### src/rtl/imem_loader.sv
// Instruction-memory loader: assembles a framed byte stream into 16-bit imem writes
// and holds the core in reset until a frame with a good checksum has been loaded.
module imem_loader #(
    parameter int       MAX_WORDS      = 128,
    parameter bit [7:0] SYNC_BYTE      = 8'hA5,
    parameter int       TIMEOUT_CYCLES = 100000
) (
    input  logic        clk,
    input  logic        reset,
    input  logic [7:0]  in_data,
    input  logic        in_valid,
    output logic        in_ready,
    output logic        imem_we,
    output logic [15:0] imem_addr,
    output logic [15:0] imem_wdata,
    output logic        core_reset,
    output logic        busy,
    output logic        done,
    output logic        error,
    output logic [7:0]  words_loaded
);

    localparam int             TW       = $clog2(TIMEOUT_CYCLES + 1);
    localparam logic [7:0]     MAX_LEN  = 8'(MAX_WORDS);
    localparam logic [TW-1:0]  TMO_LAST = TW'(TIMEOUT_CYCLES - 1);

    typedef enum logic [2:0] {
        S_IDLE,
        S_LEN,
        S_DATA_HI,
        S_DATA_LO,
        S_CHECK,
        S_DONE,
        S_ERROR
    } state_t;

    state_t         r_state;
    state_t         w_next_state;

    logic           r_in_ready;
    logic           r_we;
    logic [15:0]    r_addr;
    logic [15:0]    r_wdata;
    logic           r_core_reset;
    logic           r_busy;
    logic           r_done;
    logic           r_error;
    logic [7:0]     r_words;
    logic [7:0]     r_len;
    logic [7:0]     r_idx;
    logic [7:0]     r_chk;
    logic [7:0]     r_hi;
    logic [TW-1:0]  r_tmo;

    logic           w_accept;
    logic           w_in_frame;
    logic           w_len_ok;
    logic           w_timeout;

    assign w_accept   = in_valid & r_in_ready;
    assign w_in_frame = (r_state == S_LEN) || (r_state == S_DATA_HI) ||
                        (r_state == S_DATA_LO) || (r_state == S_CHECK);
    assign w_len_ok   = (in_data != 8'd0) && (in_data <= MAX_LEN);
    assign w_timeout  = w_in_frame && !w_accept && (r_tmo == TMO_LAST);

    always_ff @(posedge clk or negedge reset) begin
        if (!reset) begin
            r_state <= S_IDLE;
        end else begin
            r_state <= w_next_state;
        end
    end

    // NOTE: next state defaults to the current state so no path through the case infers a latch.
    always_comb begin
        w_next_state = r_state;
        unique case (r_state)
            S_IDLE: begin
                if (w_accept && in_data == SYNC_BYTE) w_next_state = S_LEN;
            end
            S_LEN: begin
                if (w_accept) w_next_state = w_len_ok ? S_DATA_HI : S_ERROR;
            end
            S_DATA_HI: begin
                if (w_accept) w_next_state = S_DATA_LO;
            end
            S_DATA_LO: begin
                if (w_accept) w_next_state = ((r_idx + 8'd1) == r_len) ? S_CHECK : S_DATA_HI;
            end
            S_CHECK: begin
                if (w_accept) w_next_state = (in_data == r_chk) ? S_DONE : S_ERROR;
            end
            S_DONE, S_ERROR: begin
                if (w_accept && in_data == SYNC_BYTE) w_next_state = S_LEN;
            end
            default: w_next_state = S_IDLE;
        endcase
        if (w_timeout) w_next_state = S_ERROR;
    end

    // Status outputs are registered from the next state so they line up with the state register.
    // NOTE: sequential state uses non-blocking assignments so every register samples pre-edge values.
    always_ff @(posedge clk or negedge reset) begin
        if (!reset) begin
            r_in_ready   <= 1'b0;
            r_we         <= 1'b0;
            r_addr       <= '0;
            r_wdata      <= '0;
            r_core_reset <= 1'b1;
            r_busy       <= 1'b0;
            r_done       <= 1'b0;
            r_error      <= 1'b0;
            r_words      <= '0;
            r_len        <= '0;
            r_idx        <= '0;
            r_chk        <= '0;
            r_hi         <= '0;
            r_tmo        <= '0;
        end else begin
            r_in_ready   <= 1'b1;
            r_we         <= 1'b0;
            r_busy       <= (w_next_state == S_LEN) || (w_next_state == S_DATA_HI) ||
                            (w_next_state == S_DATA_LO) || (w_next_state == S_CHECK);
            r_done       <= (w_next_state == S_DONE);
            r_error      <= (w_next_state == S_ERROR);
            r_core_reset <= (w_next_state != S_DONE);

            if (w_accept) begin
                r_tmo <= '0;
            end else if (w_in_frame) begin
                r_tmo <= r_tmo + TW'(1);
            end

            if (w_accept) begin
                unique case (r_state)
                    S_LEN: begin
                        if (w_len_ok) begin
                            r_len   <= in_data;
                            r_idx   <= '0;
                            r_chk   <= '0;
                            r_words <= '0;
                        end
                    end
                    S_DATA_HI: begin
                        r_hi  <= in_data;
                        r_chk <= r_chk ^ in_data;
                    end
                    S_DATA_LO: begin
                        r_chk   <= r_chk ^ in_data;
                        r_we    <= 1'b1;
                        r_addr  <= {7'd0, r_idx, 1'b0};
                        r_wdata <= {r_hi, in_data};
                        r_idx   <= r_idx + 8'd1;
                        r_words <= r_idx + 8'd1;
                    end
                    default: ;
                endcase
            end
        end
    end

    assign in_ready     = r_in_ready;
    assign imem_we      = r_we;
    assign imem_addr    = r_addr;
    assign imem_wdata   = r_wdata;
    assign core_reset   = r_core_reset;
    assign busy         = r_busy;
    assign done         = r_done;
    assign error        = r_error;
    assign words_loaded = r_words;

endmodule

### config.mk
export PLATFORM = ihp-sg13g2
export DESIGN_NAME = imem_loader
export DESIGN_NICKNAME = d
export VERILOG_FILES = /design/src/rtl/imem_loader.sv
export SDC_FILE = /design/constraint.sdc
export NUM_CORES = 1
export LEC_CHECK = 0
export ABC_AREA = 0
export ABC_CLOCK_PERIOD_IN_PS = 2100
export BUFFER_PORTS_ARGS = -buffer_cell sg13g2_buf_2
export CAP_MARGIN = 10
export CORE_MARGIN = 20
export CORE_UTILIZATION = 57
export DETAILED_ROUTE_END_ITERATION = 8
export GPL_TIMING_DRIVEN = 1
export PLACE_DENSITY = 0.79
export SYNTH_ARGS = -nofsm -noshare
export SYNTH_HDL_FRONTEND = slang
export SYNTH_SLANG_ARGS = --single-unit
### constraint.sdc
create_clock -name clk -period 2.1 [get_ports clk]
set_input_delay 0.105 -clock clk [delete_from_list [all_inputs] [get_ports clk]]
set_output_delay 0.105 -clock clk [all_outputs]
set_load 0.05 [all_outputs]
; ---- Word level (Yosys, flattened, before mapping)
; Cells that the tools add are included.
[op_classes]
add_sub_neg = 2
n_lt_le_gt_ge = 1
eq_ne = 18
mux = 17
n_bitwise = 2
reduce_logical = 23
[op_table]
columns = op, count
row1 = 17-bit 2-to-1 mux, 2
row2 = 8-bit case mux with 2 select lines, 2
row3 = 3-bit 2-to-1 mux, 8
row4 = "3-bit == test, second input constant", 6
row5 = "17-bit by 1-bit adder with 17-bit output, second input constant", 1
row6 = "17-bit == test, second input constant", 1
row7 = 8-bit == test, 2
row8 = 3-bit case mux with 5 select lines, 1
row9 = "3-bit by 2-bit == test with 1-bit output, second input constant", 4
row10 = 3-bit AND reduction, 3
row11 = "8-bit by 1-bit adder with 8-bit output, second input constant", 1
row12 = "8-bit == test, second input constant", 1
row13 = "8-bit less-or-equal comparator, second input constant", 1
row14 = 8-bit 2-to-1 mux, 1
row15 = 8-bit nonzero test, 1
row16 = 8-bit bitwise XOR, 1
row17 = "3-bit by 1-bit == test with 1-bit output, second input constant", 2
row18 = 1-bit logical OR, 6
row19 = 2-bit nonzero test, 3
row20 = 1-bit logical AND, 4
row21 = 2-bit AND reduction, 2
row22 = 3-bit logical NOT, 1
row23 = "3-bit != test, second input constant", 1
row24 = 3-bit OR reduction, 1
row25 = 6 further kinds, 7
[word_totals]
register_bits = 82
inputBits = 11
out_inout_bits = 46

; ---- Depth between registers and ports, before layout
; Gate-level depths: netlist of the first run.
[logic_depth]
ltp_word = 11
depth_mapped = 8
ltp_nobuf = 6

; ---- Least setup slack after synthesis of the first run
; No wires, ideal clock.
[synth_path]
path_type = register to register
start = reg r_idx[2]
end = reg r_busy (netlist: busy)
setup_ps = 135
arrival_ps = 1458
required_ps = 1965
path_slack_ps = 508
path_stages_with_launch = 9
cell_sequence = dfrbpq_1 > buf_1 > and4_1 > buf_1 > mux2_1 > o21ai_1 > nand4_1 > o21ai_1 > a221oi_1
[synth_via]
elab_chain_len = 10
elab_cells_between_ends = 13
classes_between = add/sub (1) / eq/ne (5) / mux (4) / reduce/logical (3)
[synth_rtl]
columns = item, line
row1 = from (decl), 50  ; logic [7:0] r_idx;
row2 = from (signal assigned), 153  ; r_idx <= r_idx + 8'd1;
row3 = 8-bit by 1-bit adder with 8-bit output *, 88  ; if (w_accept) w_next_state = ((r_idx + 8'd1) == r_len) ? S_CHECK : S_DATA_HI;
row4 = 8-bit == test *, 88
row5 = 3-bit 2-to-1 mux * (2 in a row), 88
row6 = 3-bit case mux with 5 select lines *, 77  ; unique case (r_state)
row7 = 3-bit 2-to-1 mux *, 98  ; if (w_timeout) w_next_state = S_ERROR;
row8 = net w_next_state[2], 38  ; state_t w_next_state;
row9 = 3-bit by 1-bit == test with 1-bit output or 3-bit by 2-bit == test with 1-bit output (tied branches), 122  ; r_busy <= (w_next_state == S_LEN) || (w_next_state == S_DATA_HI) ||
row10 = 1-bit logical OR (2 in a row), 122
row11 = 1-bit logical OR *, 123  ; (w_next_state == S_DATA_LO) || (w_next_state == S_CHECK);
row12 = to (signal assigned), 122
row13 = to (decl), 45  ; logic r_busy;
; The timed path passes the listed nets; every way through them passes the cells marked *.
; A chain may end at the register's enable or synchronous reset.

; ---- Final worst setup path of the first run
[layout_path]
start = reg r_state[0]
end = reg r_tmo[16]
[layout_via]
elab_chain_len = 5
elab_cells_between_ends = 8
classes_between = eq/ne (4) / reduce/logical (4)
[layout_rtl]
columns = item, line
row1 = from (decl), 37  ; state_t r_state;
row2 = from (signal assigned), 70  ; r_state <= w_next_state;
row3 = 3-bit by 1-bit == test with 1-bit output or 3-bit by 2-bit == test with 1-bit output (tied branches), 61  ; assign w_in_frame = (r_state == S_LEN) || (r_state == S_DATA_HI) ||
row4 = 1-bit logical OR (2 in a row), 61
row5 = 1-bit logical OR *, 62  ; (r_state == S_DATA_LO) || (r_state == S_CHECK);
row6 = 2-bit nonzero test (no source line) *, -
row7 = to (signal assigned), 131  ; r_tmo <= r_tmo + TW'(1);
row8 = to (decl), 53  ; logic [TW-1:0] r_tmo;
; Mark *: on every way between the ends. The rest lies on a longest branch, timed or not.

==> metrics.txt, run 1 <==
Placer Congestion=0.517; clock sinks=82; Total Negative Setup Slacks=0 ns; unrepaired setup endpoints after global routing=false; Die Area=0.0233 sq mm; die extent in x=153 microns; TritonCTS clock tree=built; Final #Nets=482; violated checks=max-fanout violations; crit path time final=1.59 ns; fin cells=483; Ant. Diodes=0; max-fanout violation count=1; Leakage Power=302 nW; sequential power share=57.2%; total power=5.16 mW; Sw Share=25.7%; Total Wirelength=12.0 mm; # DRC=0; Slew @ Worst Pin=0.507 ns; filler instances=577; vias in the first global route=3038; Synth Register Bits=82; status=complete, but fails checks; Synth Warn #=1; Wirelength per Cell=24.8 microns; Logic pwr share=23.1%; top_reg_cell synth=dfrbpq_1; cts bufs inserted=17; pwr dens=623 mW/mm^2; Hold Vio Cnt, Final=0; Critical Path Fanout Max=8; Chip Height=153 microns; commonest non-fill, non-tap cell in the layout=dfrbpq_1; clk slew on worst S/H paths=0.04 ns; Peak Freq=0.631 GHz; Switching Power=1.33 mW; Netlist cell types=31; hold slack=0.0281 ns; # rows=29; Hold Crit Depth=3; DR iter-0 viols=145; Worst Path Required=2.32 ns; HPWL Detailed=8.97 mm; largest net degree at the start of global routing=17; Clock Tree Buf Depth=2; first-pass GRT wire length=19.1 mm; Tap Count=0; Syn-to-layout area delta=14.4%; vias post-DR=2909; Hold WC Path Type=in -> reg; antenna violations before repair=0; mapped cell area=0.00724 sq mm; Slew Viols, Final=0; io pins=57; setup bufs post-CTS=0; core area=0.0123 sq mm; clock root buffer=buf_4; Worst-Skew Late Latency=0.34 ns; Final ANT Viol Nets=0; cell internal pwr=3.83 mW; grt total ovfl=0; Reg2Reg Depth=7; max-cap violation count=0; CP Launch Type=flop; clock skew=0.00396 ns; Tot GR Track Use=7.22%; Avg Inst Size Synth=18.7 sq um; Initial Utilization=58.8%; max-slew headroom at the worst pin=79.8%; router iterations before antenna repair=4; cells after synthesis=388; count of buffers from port buffering=48; layout cell share with drive strength beyond 1=14.1%; Inst Count DP=448; Final setup viols=0; Setup crit end kind=flop; CTS HTree Levels=4; most frequent cells in the layout=82 x dfrbpq_1, 49 x buf_2, 45 x nor2_1; critical path class=reg -> reg; period utilisation layout=75.5%; vias per std cell=6.02; post-synthesis sequential area ratio=55.5%; Clk network pwr share=19.7%; Arr. time, crit path=1.81 ns; Max IR drop VDD=6.56 mV
routing by layer:
| layer | share of wire [%] | track usage (%) | wire [microns] |
|---|---|---|---|
| Metal5 | 0 | 0 | 0 |
| Metal4 | 1.4 | 0.0196 | 169 |
| Metal3 | 45 | 11.4 | 5350 |
| Metal2 | 54 | 18.3 | 6450 |
power groups by stage:
| stage | combinational [mW] | sequential, mW | clock [mW] |
|---|---|---|---|
| after CTS | 1.20 | 2.95 | 1.04 |
| final | 1.19 | 2.95 | 1.02 |
| after global placement | 1.16 | 2.96 | 0 |
| after floorplan | 0.638 | 3.20 | 0 |
| after detailed placement | 1.19 | 2.97 | 0 |
| after global routing | 1.29 | 2.99 | 1.10 |
per-stage QoR:
stage,setup WS (ns),util (%),instance area [sq um]
floorplan,0.508,-,7290
global placement,0.564,62.9,7750
detailed placement,0.534,62.9,7750
CTS,0.530,67.0,8250
global route,0.381,67.3,8280
finish,0.515,67.3,8280
worst paths after layout:
| check | start | end | slack (ns) |
|---|---|---|---|
| min in group asynchronous | reset | imem_wdata[4]$_DFFE_PN0P_ | 0.37 |
| worst min-delay path | in_data[4] | r_chk[4]$_DFFE_PN0P_ | 0.03 |
| worst max-delay path | r_state[0]$_DFF_PN0_ | r_tmo[16]$_DFFE_PN0P_ | 0.51 |
| worst min register to register | imem_addr[7]$_DFFE_PN0P_ | imem_addr[7]$_DFFE_PN0P_ | 0.29 |
| worst max register to register | r_state[0]$_DFF_PN0_ | r_tmo[16]$_DFFE_PN0P_ | 0.51 |
| max in group asynchronous | reset | r_len[5]$_DFFE_PN0P_ | 1.04 |
final cells by class:
cell class	count	area, sq um	share of cell area (%)
flip-flops and latches	82	4020	48.5
multi-input cells	268	2950	35.6
repair buffers	81	713	8.61
clock buffers	17	392	4.73
clock inverters	14	76.2	0.920
inverters	12	65.3	0.789
tie cells	9	65.3	0.789
cells in the mapped netlist (2+ instances only):
library cell / n / area share, %
a21oi_1: 12 / 1.5
a221oi_1: 2 / 0.40
a22oi_1: 2 / 0.30
and2_1: 9 / 1.1
and3_1: 2 / 0.35
buf_1: 23 / 2.3
dfrbpq_1: 82 / 55
inv_1: 12 / 0.90
mux2_1: 40 / 10
nand2_1: 24 / 2.4
nand2b_1: 15 / 1.9
nand3_1: 10 / 1.3
nand3b_1: 2 / 0.35
nand4_1: 9 / 1.4
nor2_1: 45 / 4.5
nor2b_1: 2 / 0.25
nor3_1: 6 / 0.75
nor4_1: 5 / 0.75
o21ai_1: 39 / 4.9
or2_1: 2 / 0.25
or3_1: 4 / 0.70
or4_1: 4 / 0.80
xnor2_1: 9 / 1.8
xor2_1: 21 / 4.2
flip-flops by register name, indices dropped and copies added (netlist names):
register	count
in_ready	1
r_hi	8
r_tmo	17
r_idx	8
imem_addr	8
busy	1
imem_wdata	16
done	1
imem_we	1
r_state	3
error	1
core_reset	1
r_chk	8
r_len	8
critical path, stage by stage, from the launching register on:
cell      delay [ns]
dfrbpq_1        0.24
o21ai_1         0.14
nand4_1         0.12
buf_1           0.15
nor4_2          0.24
nand4_1         0.29
nor3_2          0.12
mux2_1          0.18
repair_timing:
action	CTS	global route
endpoints found under the setup margin	0	0
gates resized for setup	0	0
endpoints found under the hold margin	8	4
hold buffers	2	2
logic make-up after synthesis:
kind of cell / count (synthesis) / synth area share, %
mux: 40 / 10.0
flops: 82 / 55.5
buf+inv: 36 / 3.53
simple gates: 142 / 17.5
other cells: 2 / 0.201
xor+xnor: 30 / 6.02
compound gates: 56 / 7.27
(Power assumes the default switching activity.)
==> run 2: changes to the inputs <==
--- a/config.mk
+++ b/config.mk
@@ -6,14 +6,14 @@
 export NUM_CORES = 1
 export LEC_CHECK = 0
 export ABC_AREA = 0
-export ABC_CLOCK_PERIOD_IN_PS = 2100
+export ABC_CLOCK_PERIOD_IN_PS = 1350
 export BUFFER_PORTS_ARGS = -buffer_cell sg13g2_buf_2
 export CAP_MARGIN = 10
 export CORE_MARGIN = 20
-export CORE_UTILIZATION = 57
+export CORE_UTILIZATION = 52
 export DETAILED_ROUTE_END_ITERATION = 8
 export GPL_TIMING_DRIVEN = 1
-export PLACE_DENSITY = 0.79
+export PLACE_DENSITY = 0.76
 export SYNTH_ARGS = -nofsm -noshare
 export SYNTH_HDL_FRONTEND = slang
 export SYNTH_SLANG_ARGS = --single-unit
==> constraint.sdc (replaced) <==
create_clock -name clk -period 1.35 [get_ports clk]
set_input_delay 0.0675 -clock clk [delete_from_list [all_inputs] [get_ports clk]]
set_output_delay 0.0675 -clock clk [all_outputs]
set_load 0.05 [all_outputs]
==> run 2 against run 1 <==
The run still ends with max-fanout violations unresolved. Wire length rose by 7.2%. Clock skew is essentially flat. Clock power up 54%. Die area up 7.1%. Power up 58%. Non-clock buffer count up 34. Core utilization is 2.1 points lower. Register-to-register slack got worse by 0.47 ns. Global-route usage about the same. Combinational power increased by 69%. Critical path depth rose by 1. Sequential cell count unchanged. Largest cell class unchanged. Highest routed layer is now Metal5.
==> metrics.txt, run 2 (synthesized netlist as in run 1, its figures left out) <==
status=complete, but fails checks; violated checks=max-fanout violations; io pins=57; commonest non-fill, non-tap cell in the layout=dfrbpq_1; filler instances=643; clock sinks=82; worst path cell trace=and2_1 > nand4_1 > buf_1 > nor4_2 > nand4_1 > buf_4 > nor3_2 > mux2_1; Seq. cell area=0.00403 sq mm; core area=0.0133 sq mm; r2r startpoint=r_tmo[2]$_DFFE_PN0P_; Ant. Diodes=0; clock skew=0.00422 ns; grt total ovfl=0; Arr. time, crit path=1.52 ns; CP Buf/Inv Count=2; hold slack=0.115 ns; period utilisation layout=96.7%; Slew @ Worst Pin=0.239 ns; Hold Vio Cnt, Final=0; clock root buffer=buf_4; Peak Freq=0.766 GHz; Critical Path Fanout Max=4; Top delay family on crit path=simple AND/OR/NAND/NOR gates; Reg2Reg Depth=8; most frequent cells in the layout=74 x dfrbpq_1, 56 x buf_2, 47 x buf_1; CTS HTree Levels=4; layout cell share with drive strength beyond 1=18.6%; unrepaired setup endpoints after global routing=true; largest net degree at the start of global routing=17; max-fanout violation count=1; max-slew headroom at the worst pin=90.5%; FF-to-FF End=r_tmo[16]$_DFFE_PN0P_; # rows=30; cts bufs inserted=17; die extent in x=158 microns; crit path time final=1.31 ns; Final ANT Viol Nets=0; router iterations before antenna repair=4; clk slew on worst S/H paths=0.04 ns; Syn-to-layout area delta=20.0%; Die Area=0.0250 sq mm; critical path's largest stage delay=0.19 ns; Wirelength per Cell=24.8 microns; critical path class=reg -> reg; Final #Nets=516; Highest Signal Layer=Metal5; area of the multi-input gates=0.00301 sq mm; Final setup viols=0; Slew Viols, Final=0; vias in the first global route=3198; antenna violations before repair=0; Metal2 Routed Length=6.99 mm; Metal4 routed WL=262 microns; max reg flops=17; Tot GR Track Use=7.20%; TritonCTS clock tree=built; total power=8.16 mW; Setup crit end kind=flop; Clock Tree Buf Depth=2; Total Wirelength=12.8 mm; pwr dens=939 mW/mm^2; first-pass GRT wire length=20.1 mm; vias per std cell=6.03; Worst-Skew Late Latency=0.33 ns; register with the most flip-flops=r_tmo; Post-Layout Inst Area=0.00869 sq mm; HPWL Detailed=9.70 mm; count of buffers from port buffering=48; Metal3 Wirelength=5.53 mm; Max IR drop VDD=13.5 mV; Worst Path Required=1.57 ns; Initial Utilization=54.3%; Chip Height=158 microns; # DRC=0; R2R Setup Slk=0.04 ns; CP Launch Type=flop; Placer Congestion=0.495; CP max stage cell=dfrbpq_2; max-cap violation count=0; CP most frequent cell=nand4_1; Tap Count=0; Leakage Power=346 nW; Hold WC Path Type=in -> async; area post-placement=0.00798 sq mm; DR iter-0 viols=138; vias post-DR=3115
[run 2: changes by cell type in the layout (fill, tap and decap cells not counted), sizes merged]
cell,change
buf,+30
dlygate4sd3,+4
[run 2: worst max path at each step]
stage / startpoint / to / slack [ns] / cells after the start
floorplan: r_state[2]$_DFF_PN0_ / r_tmo[16]$_DFFE_PN0P_ / -0.12 / 7
global placement: r_chk[6]$_DFFE_PN0P_ / core_reset$_DFF_PN1_ / 0.03 / 6
detailed placement: r_chk[6]$_DFFE_PN0P_ / core_reset$_DFF_PN1_ / 0.002 / 6
CTS: in_data[4] / busy$_DFF_PN0_ / 0.01 / 8
global route: r_state[1]$_DFF_PN0_ / r_tmo[16]$_DFFE_PN0P_ / -0.03 / 8
finish: r_tmo[2]$_DFFE_PN0P_ / r_tmo[16]$_DFFE_PN0P_ / 0.04 / 8
[run 2: per-layer routing]
layer | track usage, % | up-vias
Metal5 | 0 | -
Metal4 | 0 | 5
Metal3 | 11.6 | 56
Metal2 | 17.9 | 1424
Metal1 | - | 1630
[run 2: power breakdown]
part	internal, mW	switching, mW	total (mW)
Combinational	0.839	1.17	2.01
Sequential	4.27	0.308	4.58
Clock	0.924	0.649	1.57
Total	6.03	2.13	8.16
[run 2: through the flow]
step | util (%) | TNS, ns | worst slack [ns] | instances
global route | 65.1 | -0.0322 | -0.0298 | 517
CTS | 64.5 | 0 | 0.00957 | 515
detailed placement | 59.9 | 0 | 0.00177 | 476
global placement | 59.9 | 0 | 0.0340 | 476
finish | 65.1 | 0 | 0.0442 | 517
floorplan | - | -0.173 | -0.116 | 395
[run 2: timing repair]
item                       4_1_cts  5_1_grt
setup endpoints to repair        3       17
setup buffers                    0        2
hold endpoints to repair        19        0
hold buffers                     8        0
pin swaps                        0        6
resized for setup                3       14
[run 2: layout make-up]
| class | instances | area share, % |
|---|---|---|
| Clock buffer | 17 | 4.51 |
| Clock inverter | 14 | 0.877 |
| Inverter | 12 | 0.752 |
| Multi-Input combinational cell | 268 | 34.6 |
| Sequential cell | 82 | 46.4 |
| Tie cell | 9 | 0.752 |
| Timing Repair Buffer | 115 | 12.1 |
==> run 3: changes to the inputs <==
--- a/config.mk
+++ b/config.mk
@@ -5,7 +5,6 @@
 export SDC_FILE = /design/constraint.sdc
 export NUM_CORES = 1
 export LEC_CHECK = 0
-export ABC_AREA = 0
 export ABC_CLOCK_PERIOD_IN_PS = 1350
 export BUFFER_PORTS_ARGS = -buffer_cell sg13g2_buf_2
 export CAP_MARGIN = 10
@@ -14,6 +13,7 @@
 export DETAILED_ROUTE_END_ITERATION = 8
 export GPL_TIMING_DRIVEN = 1
 export PLACE_DENSITY = 0.76
+export RECOVER_POWER = 25
 export SYNTH_ARGS = -nofsm -noshare
 export SYNTH_HDL_FRONTEND = slang
 export SYNTH_SLANG_ARGS = --single-unit
==> run 3 against run 2 <==
The flow still finishes with violations (max-fanout violations). Via count down 0.35%. Combinational power about the same. Global-route usage unchanged. Worst hold slack better by 0.079 ns. First-iteration DRC count down 4.3%. Sequential power about the same. Power about the same. Fmax about the same. Wire length down 0.19%. Critical path depth unchanged. Non-clock buffer count unchanged. Largest cell class unchanged.
==> metrics.txt, run 3 (synthesized netlist as in run 1, its figures left out) <==
Arr. time, crit path=1.52 ns; Chip Height=158 microns; Die Area=0.0250 sq mm; Slew Viols, Final=0; DR iter-0 viols=132; violated checks=max-fanout violations; critical path class=reg -> reg; Final ANT Viol Nets=0; CP most frequent cell=nand4_1; Syn-to-layout area delta=19.9%; Slew @ Worst Pin=0.240 ns; CP max stage cell=dfrbpq_2; Setup crit end kind=flop; Critical Path Fanout Max=4; io pins=57; vias post-DR=3104; fin cells=517; CP Launch Type=flop; max-slew headroom at the worst pin=90.4%; router iterations before antenna repair=4; Final #Nets=516; HPWL Detailed=9.70 mm; Worst-Skew Late Latency=0.33 ns; Tot GR Track Use=7.20%; max-cap violation count=0; Total Wirelength=12.8 mm; Leakage Power=346 nW; most frequent cells in the layout=74 x dfrbpq_1, 54 x buf_2, 49 x buf_1; unrepaired setup endpoints after global routing=true; total power=8.16 mW; crit path time final=1.31 ns; Ant. Diodes=0; period utilisation layout=96.7%; R2R Setup Slk=0.04 ns; layout cell share with drive strength beyond 1=18.2%; antenna violations before repair=0; filler instances=641; worst path cell trace=and2_1 > nand4_1 > buf_1 > nor4_2 > nand4_1 > buf_4 > nor3_2 > mux2_1; clk slew on worst S/H paths=0.04 ns; clock skew=0.00438 ns; Hold Crit Depth=5; grt total ovfl=0; # DRC=0; Max IR drop VDD=13.6 mV; CP Depth=8; pwr dens=939 mW/mm^2; vias per std cell=6.00; Reg2Reg Depth=8; commonest non-fill, non-tap cell in the layout=dfrbpq_1; Final setup viols=0; Final Util=65.1%; Wirelength per Cell=24.7 microns; critical path's largest stage delay=0.19 ns; Hold Vio Cnt, Final=0; Top delay family on crit path=simple AND/OR/NAND/NOR gates; Hold WC Path Type=in -> reg; largest net degree at the start of global routing=17; Clock Tree Buf Depth=2; Tap Count=0; Peak Freq=0.766 GHz; Placer Congestion=0.495; TritonCTS clock tree=built; clock sinks=82; max reg flops=17; # rows=30; vias in the first global route=3198; register with the most flip-flops=r_tmo; die extent in x=158 microns; status=complete, but fails checks; cts bufs inserted=17; clock root buffer=buf_4; Initial Utilization=54.3%; Worst Path Required=1.57 ns; first-pass GRT wire length=20.1 mm; CTS HTree Levels=4; max-fanout violation count=1; count of buffers from port buffering=48; Total Negative Setup Slacks=0 ns; Inst Count DP=476; CP Buf/Inv Count=2; hold slack=0.194 ns; core area=0.0133 sq mm
run 3: cell count changes in the layout (fill, tap and decap cells not counted):
cell / previous run / this run
buf_1: 47 / 49
buf_2: 56 / 54
run 3: worst paths after layout:
kind | from | endpoint
worst min register to register | imem_addr[7]$_DFFE_PN0P_ | imem_addr[7]$_DFFE_PN0P_
worst max-delay path | r_tmo[2]$_DFFE_PN0P_ | r_tmo[16]$_DFFE_PN0P_
max in group asynchronous | reset | r_hi[1]$_DFFE_PN0P_
min in group asynchronous | reset | r_len[2]$_DFFE_PN0P_
worst max register to register | r_tmo[2]$_DFFE_PN0P_ | r_tmo[16]$_DFFE_PN0P_
worst min-delay path | in_valid | r_tmo[16]$_DFFE_PN0P_
run 3: area by class of cell:
class | count | area (sq um) | area share, %
multi-input cells | 268 | 3010 | 34.7
clock buffers | 17 | 392 | 4.51
inverters | 12 | 65.3 | 0.752
tie cells | 9 | 65.3 | 0.752
flip-flops and latches | 82 | 4030 | 46.4
repair buffers | 115 | 1040 | 12.0
clock inverters | 14 | 76.2 | 0.878
run 3: metrics by stage:
stage | setup slack [ns] | instance area (sq um)
final | 0.0450 | 8680
after global routing | -0.0298 | 8680
after CTS | 0.00957 | 8610
after detailed placement | 0.00177 | 7980
after global placement | 0.0340 | 7980
after floorplan | -0.116 | 7320
run 3: power by group:
group	switching, mW	internal (mW)
clock network	0.647	0.924
logic	1.17	0.838
registers	0.309	4.27
run 3: what timing repair did:
| action | in CTS | in global routing |
|---|---|---|
| endpoints found under the hold margin | 19 | 0 |
| setup endpoints to repair | 3 | 17 |
| pin swaps | 0 | 6 |
| setup buffers | 0 | 2 |
| gates resized for setup | 3 | 14 |
| hold buffers | 8 | 0 |
run 3: tightest hold or removal path, cell delays in order:
cell     delay [ns]
buf_2          0.07
nand2_1        0.07
buf_1          0.10
and2_1         0.08
mux2_1         0.10
run 3: routing by layer:
layer	track usage [%]	share of wire (%)	wire, microns
Metal4	0	2.3	290
Metal3	11.6	44	5570
Metal2	17.9	54	6930
Metal5	0	0	0
